===== src/rtl/led_scan_driver.sv =====
// led_scan_driver
//   Time-multiplexed driver for a bank of NUM_DIGITS common-select 7-segment
//   digits. Each digit shows a hex nibble plus a decimal point. Each digit slot
//   lasts CLK_DIV cycles. The first BLANK_CYCLES of a slot deselect every digit
//   to suppress ghosting. New data is staged in a pending buffer and moves to
//   the active buffer only at the end of a full scan, so a frame never tears.
//
// Ports
//   i_clk        clock
//   i_rst_n      synchronous active-low reset
//   i_data       hex nibble per digit, digit k = i_data[4k+3:4k]
//   i_dp         decimal point per digit, 1 = lit
//   i_en_mask    1 = digit displayed, 0 = digit kept dark (slot time kept)
//   i_load       capture i_data/i_dp/i_en_mask into the pending buffer
//   o_seg        {dp,g,f,e,d,c,b,a}, polarity set by SEG_ACT_LOW
//   o_dig_sel    one-hot digit select, polarity set by DIG_ACT_LOW
//   o_frame_done 1-cycle pulse on the last cycle of each full scan
module led_scan_driver #(
    parameter int unsigned NUM_DIGITS   = 8,
    parameter int unsigned CLK_DIV      = 50000,
    parameter int unsigned BLANK_CYCLES = 500,
    parameter bit          SEG_ACT_LOW  = 1'b1,
    parameter bit          DIG_ACT_LOW  = 1'b1
) (
    input  logic                    i_clk,
    input  logic                    i_rst_n,
    input  logic [NUM_DIGITS*4-1:0] i_data,
    input  logic [NUM_DIGITS-1:0]   i_dp,
    input  logic [NUM_DIGITS-1:0]   i_en_mask,
    input  logic                    i_load,
    output logic [7:0]              o_seg,
    output logic [NUM_DIGITS-1:0]   o_dig_sel,
    output logic                    o_frame_done
);

    localparam int unsigned CNT_W = (CLK_DIV > 1) ? $clog2(CLK_DIV) : 1;
    localparam int unsigned IDX_W = (NUM_DIGITS > 1) ? $clog2(NUM_DIGITS) : 1;

    localparam logic [CNT_W-1:0]      CNT_LAST  = CNT_W'(CLK_DIV - 1);
    localparam logic [IDX_W-1:0]      IDX_LAST  = IDX_W'(NUM_DIGITS - 1);
    localparam logic [CNT_W-1:0]      BLANK_END = CNT_W'(BLANK_CYCLES);
    localparam logic [7:0]            SEG_OFF   = {8{SEG_ACT_LOW}};
    localparam logic [NUM_DIGITS-1:0] DIG_OFF   = {NUM_DIGITS{DIG_ACT_LOW}};

    typedef enum logic {
        PH_BLANK,
        PH_DRIVE
    } phase_t;

    // A slot begins in DRIVE when there is no blanking guard.
    localparam phase_t PH_RESET = (BLANK_CYCLES != 0) ? PH_BLANK : PH_DRIVE;

    function automatic logic [6:0] hex_to_seg(input logic [3:0] nib);
        logic [6:0] seg;
        case (nib)
            4'h0: seg = 7'h3F;
            4'h1: seg = 7'h06;
            4'h2: seg = 7'h5B;
            4'h3: seg = 7'h4F;
            4'h4: seg = 7'h66;
            4'h5: seg = 7'h6D;
            4'h6: seg = 7'h7D;
            4'h7: seg = 7'h07;
            4'h8: seg = 7'h7F;
            4'h9: seg = 7'h6F;
            4'hA: seg = 7'h77;
            4'hB: seg = 7'h7C;
            4'hC: seg = 7'h39;
            4'hD: seg = 7'h5E;
            4'hE: seg = 7'h79;
            default: seg = 7'h71;
        endcase
        return seg;
    endfunction

    logic [CNT_W-1:0]        cnt_q, cnt_d;
    logic [IDX_W-1:0]        idx_q, idx_d;
    phase_t                  phase_q, phase_d;
    logic [NUM_DIGITS*4-1:0] pend_data_q, pend_data_d;
    logic [NUM_DIGITS-1:0]   pend_dp_q, pend_dp_d;
    logic [NUM_DIGITS-1:0]   pend_mask_q, pend_mask_d;
    logic                    pend_valid_q, pend_valid_d;
    logic [NUM_DIGITS*4-1:0] act_data_q, act_data_d;
    logic [NUM_DIGITS-1:0]   act_dp_q, act_dp_d;
    logic [NUM_DIGITS-1:0]   act_mask_q, act_mask_d;
    logic [7:0]              seg_q, seg_d;
    logic [NUM_DIGITS-1:0]   dig_q, dig_d;
    logic                    frame_done_q, frame_done_d;

    logic                    frame_end;
    logic [3:0]              cur_nib;
    logic                    cur_dp;
    logic                    cur_en;
    logic [NUM_DIGITS-1:0]   cur_onehot;

    always_ff @(posedge i_clk) begin
        if (!i_rst_n) begin
            cnt_q        <= '0;
            idx_q        <= '0;
            phase_q      <= PH_RESET;
            pend_data_q  <= '0;
            pend_dp_q    <= '0;
            pend_mask_q  <= '0;
            pend_valid_q <= 1'b0;
            act_data_q   <= '0;
            act_dp_q     <= '0;
            act_mask_q   <= '0;
            seg_q        <= SEG_OFF;
            dig_q        <= DIG_OFF;
            frame_done_q <= 1'b0;
        end else begin
            cnt_q        <= cnt_d;
            idx_q        <= idx_d;
            phase_q      <= phase_d;
            pend_data_q  <= pend_data_d;
            pend_dp_q    <= pend_dp_d;
            pend_mask_q  <= pend_mask_d;
            pend_valid_q <= pend_valid_d;
            act_data_q   <= act_data_d;
            act_dp_q     <= act_dp_d;
            act_mask_q   <= act_mask_d;
            seg_q        <= seg_d;
            dig_q        <= dig_d;
            frame_done_q <= frame_done_d;
        end
    end

    // Output registers are loaded from the next-state counters and buffers,
    // so the pins line up with cnt/idx in the same cycle with no lag.
    always_comb begin
        cnt_d        = cnt_q + 1'b1;
        idx_d        = idx_q;
        phase_d      = phase_q;
        pend_data_d  = pend_data_q;
        pend_dp_d    = pend_dp_q;
        pend_mask_d  = pend_mask_q;
        pend_valid_d = pend_valid_q;
        act_data_d   = act_data_q;
        act_dp_d     = act_dp_q;
        act_mask_d   = act_mask_q;
        cur_nib      = 4'h0;
        cur_dp       = 1'b0;
        cur_en       = 1'b0;
        cur_onehot   = '0;

        frame_end = (cnt_q == CNT_LAST) && (idx_q == IDX_LAST);

        if (cnt_q == CNT_LAST) begin
            cnt_d = '0;
            idx_d = (idx_q == IDX_LAST) ? '0 : idx_q + 1'b1;
        end

        // A load on the frame-end cycle goes straight to the active buffer.
        if (i_load) begin
            if (frame_end) begin
                act_data_d   = i_data;
                act_dp_d     = i_dp;
                act_mask_d   = i_en_mask;
                pend_valid_d = 1'b0;
            end else begin
                pend_data_d  = i_data;
                pend_dp_d    = i_dp;
                pend_mask_d  = i_en_mask;
                pend_valid_d = 1'b1;
            end
        end else if (frame_end && pend_valid_q) begin
            act_data_d   = pend_data_q;
            act_dp_d     = pend_dp_q;
            act_mask_d   = pend_mask_q;
            pend_valid_d = 1'b0;
        end

        case (phase_q)
            PH_BLANK: if (cnt_d == BLANK_END) phase_d = PH_DRIVE;
            PH_DRIVE: if ((cnt_d == '0) && (BLANK_CYCLES != 0)) phase_d = PH_BLANK;
            default:  phase_d = PH_RESET;
        endcase

        for (int unsigned k = 0; k < NUM_DIGITS; k++) begin
            if (idx_d == IDX_W'(k)) begin
                cur_nib       = act_data_d[4*k +: 4];
                cur_dp        = act_dp_d[k];
                cur_en        = act_mask_d[k];
                cur_onehot[k] = 1'b1;
            end
        end

        seg_d = SEG_OFF;
        dig_d = DIG_OFF;
        if (phase_d == PH_DRIVE) begin
            seg_d = {cur_dp, hex_to_seg(cur_nib)} ^ SEG_OFF;
            if (cur_en) begin
                dig_d = cur_onehot ^ DIG_OFF;
            end
        end

        frame_done_d = (cnt_d == CNT_LAST) && (idx_d == IDX_LAST);
    end

    assign o_seg        = seg_q;
    assign o_dig_sel    = dig_q;
    assign o_frame_done = frame_done_q;

endmodule


===== config.mk =====
export PLATFORM = ihp-sg13g2
export DESIGN_NAME = led_scan_driver
export DESIGN_NICKNAME = d
export VERILOG_FILES = /design/src/rtl/led_scan_driver.sv
export SDC_FILE = /design/constraint.sdc
export NUM_CORES = 1
export LEC_CHECK = 0
export ABC_AREA = 1
export BUFFER_PORTS_ARGS = -buffer_cell sg13g2_buf_2
export CAP_MARGIN = 10
export CORE_UTILIZATION = 50
export DETAILED_ROUTE_END_ITERATION = 16
export PLACE_DENSITY = 0.78
export REMOVE_ABC_BUFFERS = 1
export SETUP_SLACK_MARGIN = 0.2
export SYNTH_ARGS = -nofsm -noshare
export SYNTH_HDL_FRONTEND = slang
export SYNTH_SLANG_ARGS = --single-unit

===== constraint.sdc =====
create_clock -name i_clk -period 2.6 [get_ports i_clk]
set_input_delay 0.52 -clock i_clk [delete_from_list [all_inputs] [get_ports i_clk]]
set_output_delay 0.52 -clock i_clk [all_outputs]
set_load 0.02 [all_outputs]

Word-level counts from Yosys, hierarchy flattened --
Memory sizes are Yosys's and may differ from the RTL's. Index checks and enable logic that the tools add are counted.
Cells by class: add/subtract/negate cells 2, equality and inequality tests 11, mux-type cells 51, bitwise operators 4, reductions and logical operators 9
Operators by type and width (number):
- $mux W32 | 3
- $mux W8 | 6
- $eq A16 B16 Y1 const B | 2
- $mux W4 | 8
- $mux W1 | 29
- $add A16 B1 Y16 const B | 1
- $eq A16 B9 Y1 const B | 1
- $logic_not A16 Y1 | 1
- $mux W16 | 1
- $not A8 Y8 | 2
- $eq A3 B3 Y1 const B | 5
- $mux W7 | 1
- $eq A3 B2 Y1 const B | 2
- $mux W3 | 2
- $reduce_and A2 Y1 | 2
- $add A3 B1 Y3 const B | 1
- $eq A3 B1 Y1 const B | 1
- $logic_and A1 B1 Y1 | 3
- $logic_not A3 Y1 | 1
- $reduce_and A3 Y1 | 1
- $not A1 Y1 | 2
- $pmux W1 S2 | 1
- $reduce_bool A2 Y1 | 1
Word-level totals: flip-flop bits (word level) 134, ROM bits 112, memories kept 1
Memory list:
- (name not given) | depth 16, bits a word 7, read ports 1, clocked after Yosys merged registers in 0, write ports 0, RTL line 55 | case (nib)

Logic depth before layout (Yosys ltp) --
An unclocked memory read counts as a cell.
word-level depth 16, depth in mapped cells 22, mapped depth without buffers 21

Worst setup path before layout --
Ideal clock, no wire load.
kind reg2reg, start point register cnt_q[2], end point register seg_q[5], in the netlist o_seg[5], setup time 0.127 ns, arrival 1.621 ns, slack 0.852 ns, stages on the path, launching flop included 20, period minus slack after synthesis 1.748 ns, cell sequence dfrbpq_1 nand2_1 nor2_2 nand2_2 nor2_2 nand4_1 buf_4 buf_4 buf_8 buf_4 nand2_1 nand3_1 nand3_1 nand2_1 nor2_1 nand2_2 inv_2 nor2_1 nand2b_1 nand3_1
On the way: word-level cells in the longest chain between the ends 16, elaborated cells on any way between the ends 34, those cells by class add/sub (1); eq/ne (9); mux (17); bitwise (1); reduce/logical (5); memory (1)
RTL lines:
- start: declaration | RTL line 76 | logic [CNT_W-1:0] cnt_q, cnt_d;
- start signal: assignment | RTL line 112 | cnt_q <= cnt_d;
- $eq A16 B16 Y1 | RTL line 146, 148
- $logic_and A1 B1 Y1 | RTL line 146 | frame_end = (cnt_q == CNT_LAST) && (idx_q == IDX_LAST);
- $logic_and A1 B1 Y1 | RTL line 166 | end else if (frame_end && pend_valid_q) begin
- $mux W32 | RTL line 166
- $mux W32 | RTL line 154 | if (i_load) begin
- $mux W4 (8 in series) | RTL line 180 | if (idx_d == IDX_W'(k)) begin
- $mem_v2 Z16 W7
- $mux W7 | RTL line 190 | if (phase_d == PH_DRIVE) begin
- $not A8 Y8 (no source line)
- end signal: assignment | RTL line 122 | seg_q <= seg_d;
- end: declaration | RTL line 86 | logic [7:0] seg_q, seg_d;
Several ways; a longest one is shown, not always the timed one. The select of a mux whose other input is x is not followed. A chain may end at the register's enable or synchronous reset.

Final worst setup path --
start point register cnt_q[13], end point register seg_q[5], in the netlist o_seg[5]
Same word-level chain as after synthesis.

==> metrics.md <==
| Metric | Value |
|---|---|
| Share of cells above drive strength 1 | `12.7%` |
| Worst reg-to-reg path cell count | `18` |
| Worst Path Arrival | `2.40 ns` |
| Slew margin rel. | `81.2%` |
| Cell count along the critical path | `18` |
| Metal3 WL | `12.2 mm` |
| CP max stage delay | `0.21 ns` |
| Yosys cell types | `29` |
| Hold buffers post-CTS | `0` |
| Synth area leader | `dfrbpq_1` |
| HP Class | `flop to flop` |
| Vias in the first global route | `7127` |
| Area growth syn-to-layout | `22.8%` |
| CTS tree | `done` |
| Peak supply drop | `5.05 mV` |
| WS Path Type | `flop to flop` |
| Sum Neg Setup Slack | `0 ns` |
| CP bufs+invs | `4` |
| Pre-antenna DRT Iters | `5` |
| First-pass GRT wire length | `45.1 mm` |
| Hold path depth | `2` |
| Total number of vias | `7323` |
| Row cnt | `43` |
| Biggest regs | `act_data_q (32), pend_data_q (32), cnt_q (16)` |
| Starting DRC count in detailed routing | `453` |
| Synthesized flop and latch total | `134` |
| Slowest stage cell, crit path | `dfrbpq_1` |
| Status | `finished with violations` |
| Htree depth | `5` |
| Fin. Hold Viols | `0` |
| Width of the chip | `202 microns` |
| Num tapcells | `0` |
| Clock buffer depth | `3` |
| Crit. End Element | `flop` |
| Post-Route WL | `28.5 mm` |
| TritonCTS Buffers | `49` |
| Root Driver | `buf_8` |
| Worst skew pair latency | `0.37 ns` |
| CP cell instances | `inv_1 -> nand2_1 -> nor2_1 -> nand2_2 -> nor3_2 -> nand3_1 -> buf_2 -> buf_1 -> nand2_1 -> nand3_1 -> nand3_1 -> nand2_1 -> nor2_1 -> nand2_2 -> inv_2 -> nor2_1 -> nand2b_1 -> nand3_1` |
| Post-synthesis sequential area ratio | `47.1%` |
| Placed cells | `1230` |
| Metal2 WL | `14.9 mm` |
| Cell Count, Final, Fillers Out | `1290` |
| Nets | `1337` |
| Synth top area cells | `dfrbpq_1, nand2_1, a21oi_1, nand3_1, o21ai_1` |
| Routed len/inst | `22.1 microns` |
| Antenna cell count | `0` |
| Largest net degree at the start of global routing | `17` |
| RSZ-0062 raised after global routing | `false` |
| P per Cell Area | `333 nW/um^2` |
| Post-synthesis cell count | `1002` |
| Post-layout min period | `2.16 ns` |
| Die ar. | `40800 sq um` |
| Worst setup margin | `0.435 ns` |
| Failing checks | `max-fanout violations` |
| Final count of negative-setup-slack endpoints | `0` |
| Pins over their fanout limit | `1` |
| Routed wl Metal4 | `1.37 mm` |
| Post-route ant nets | `0` |
| DP Wirelength | `21.4 mm` |
| Sink Count | `134` |
| Port-buffer cells | `67` |
| Tot Pwr | `5700 uW` |
| Worst setup SP type | `flop` |
| CP delay by family, top | `simple AND/OR/NAND/NOR gates` |
| Tcrit/Tclk final | `83.3%` |
| Vias/cell | `5.68` |
| Worst-path clk slew | `0.02 ns` |
| Die H | `202 microns` |
| Syn. warnings | `1` |
| Fmax | `462 MHz` |
| Worst slew pin tran | `0.470 ns` |
| Total track usage | `9.40%` |
| Number of I/O pins | `68` |
| Final hold slack | `0.286 ns` |
| Syn avg cell area | `13.9 sq um` |
| Worst-path fanout max | `8` |
| Worst EP required | `2.83 ns` |
| Pre-CTS setup slack | `0.338 ns` |
| CP dominant cell by count | `nand3_1` |
| Max_cap viols | `0` |
| Max Clock Skew | `0.00666 ns` |
| GP Congestion | `0.490` |
| Post-Syn Area | `14000 sq um` |
| Leakage power | `0.714 uW` |
| Initial antenna violation count | `0` |
| Core area | `27100 sq um` |
| Starting Density | `51.5%` |
| Area fraction of the dominant cell type after synthesis | `47.1%` |
| Overflow left after global routing | `0` |
| Fin. max-slew vios | `0` |
| Drt drc | `0` |
==> layout make-up <==
cell class / count / area (sq um)
inverters: 88 / 499
fillers: 1423 / 9930
clock inverters: 6 / 32.7
flip-flops and latches: 134 / 6560
repair buffers: 161 / 1310
multi-input cells: 718 / 6260
tie cells: 134 / 973
clock buffers: 49 / 1500
==> Yosys cell counts <==
library cell and n:
nand2_1 247, dfrbpq_1 134, a21oi_1 123, nand3_1 82, inv_1 79, o21ai_1 61
nor2_1 49, buf_1 33, nand4_1 26, a22oi_1 24, and2_1 18, nand2b_1 17
nand2_2 16, buf_2 14, and3_1 12, nor2_2 11, nor3_1 11, buf_4 8
inv_2 8, buf_8 6, nor3_2 6, xnor2_1 6, nand3b_1 4, nor4_1 2
inv_4 1, nor2b_1 1, nor2b_2 1, or2_1 1, tiehi 1
==> through the flow <==
stage | utilization [%] | cell area [sq um]
after CTS | 63.1 | 17100
after global routing | 63.3 | 17100
after floorplan | - | 14300
final | 63.3 | 17100
after detailed placement | 57.5 | 15600
after global placement | 57.5 | 15600
==> worst register-to-register path, stage delays in order, from the launching register on <==
cell and delay [ns]:
dfrbpq_1 0.21, inv_1 0.04, nand2_1 0.12, nor2_1 0.11, nand2_2 0.07, nor3_2 0.21
nand3_1 0.17, buf_2 0.16, buf_1 0.16, nand2_1 0.07, nand3_1 0.11, nand3_1 0.07
nand2_1 0.07, nor2_1 0.09, nand2_2 0.11, inv_2 0.08, nor2_1 0.06, nand2b_1 0.05
nand3_1 0.08
==> cells by family after synthesis <==
| family | synth area share (%) |
|---|---|
| compound gates | 13.8 |
| xor+xnor | 0.624 |
| buf+inv | 8.05 |
| flops | 47.1 |
| other cells | 0.0520 |
| simple gates | 30.4 |
==> metal layers <==
layer	vias up	part of all wire, %	track usage (%)
Metal1	3860	-	-
Metal4	2	4.8	0.314
Metal5	-	0.095	0
Metal3	205	43	14.4
Metal2	3256	52	24.1
==> final timing paths <==
| path | from | to | slack, ns |
|---|---|---|---|
| max | cnt_q[13]$_SDFF_PN0_ | o_seg[5]$_SDFF_PN1_ | 0.44 |
| min | pend_data_q[4]$_SDFFE_PN0P_ | pend_data_q[4]$_SDFFE_PN0P_ | 0.29 |
| max reg2reg | cnt_q[13]$_SDFF_PN0_ | o_seg[5]$_SDFF_PN1_ | 0.44 |
| min reg2reg | pend_data_q[4]$_SDFFE_PN0P_ | pend_data_q[4]$_SDFFE_PN0P_ | 0.29 |
==> where the power goes <==
part	switching (uW)	internal, uW	total [uW]
Combinational	157	84.2	241
Sequential	23.6	2850	2870
Clock	762	1830	2590
Total	942	4760	5700
==> cell usage in the layout (no fill, tap or decap), types with 6 or more instances in the layout <==
cell type	count
inv_1	85
nand3_1	82
nor3_1	11
buf_1	89
nor3_2	6
inv_2	8
buf_2	70
and2_1	18
a21oi_1	123
buf_16	16
and3_1	12
o21ai_1	61
nand2_1	247
xnor2_1	6
nor2_1	49
nand4_1	26
a22oi_1	24
buf_8	33
nand2b_1	17
tiehi	134
nor2_2	11
dfrbpq_1	134
nand2_2	16
==> timing repair <==
| item | 4_1_cts | 5_1_grt |
|---|---|---|
| setup buffers | 0 | 5 |
| resized for setup | 0 | 4 |
| setup endpoints to repair | 0 | 23 |
(Power assumes the default switching activity.)
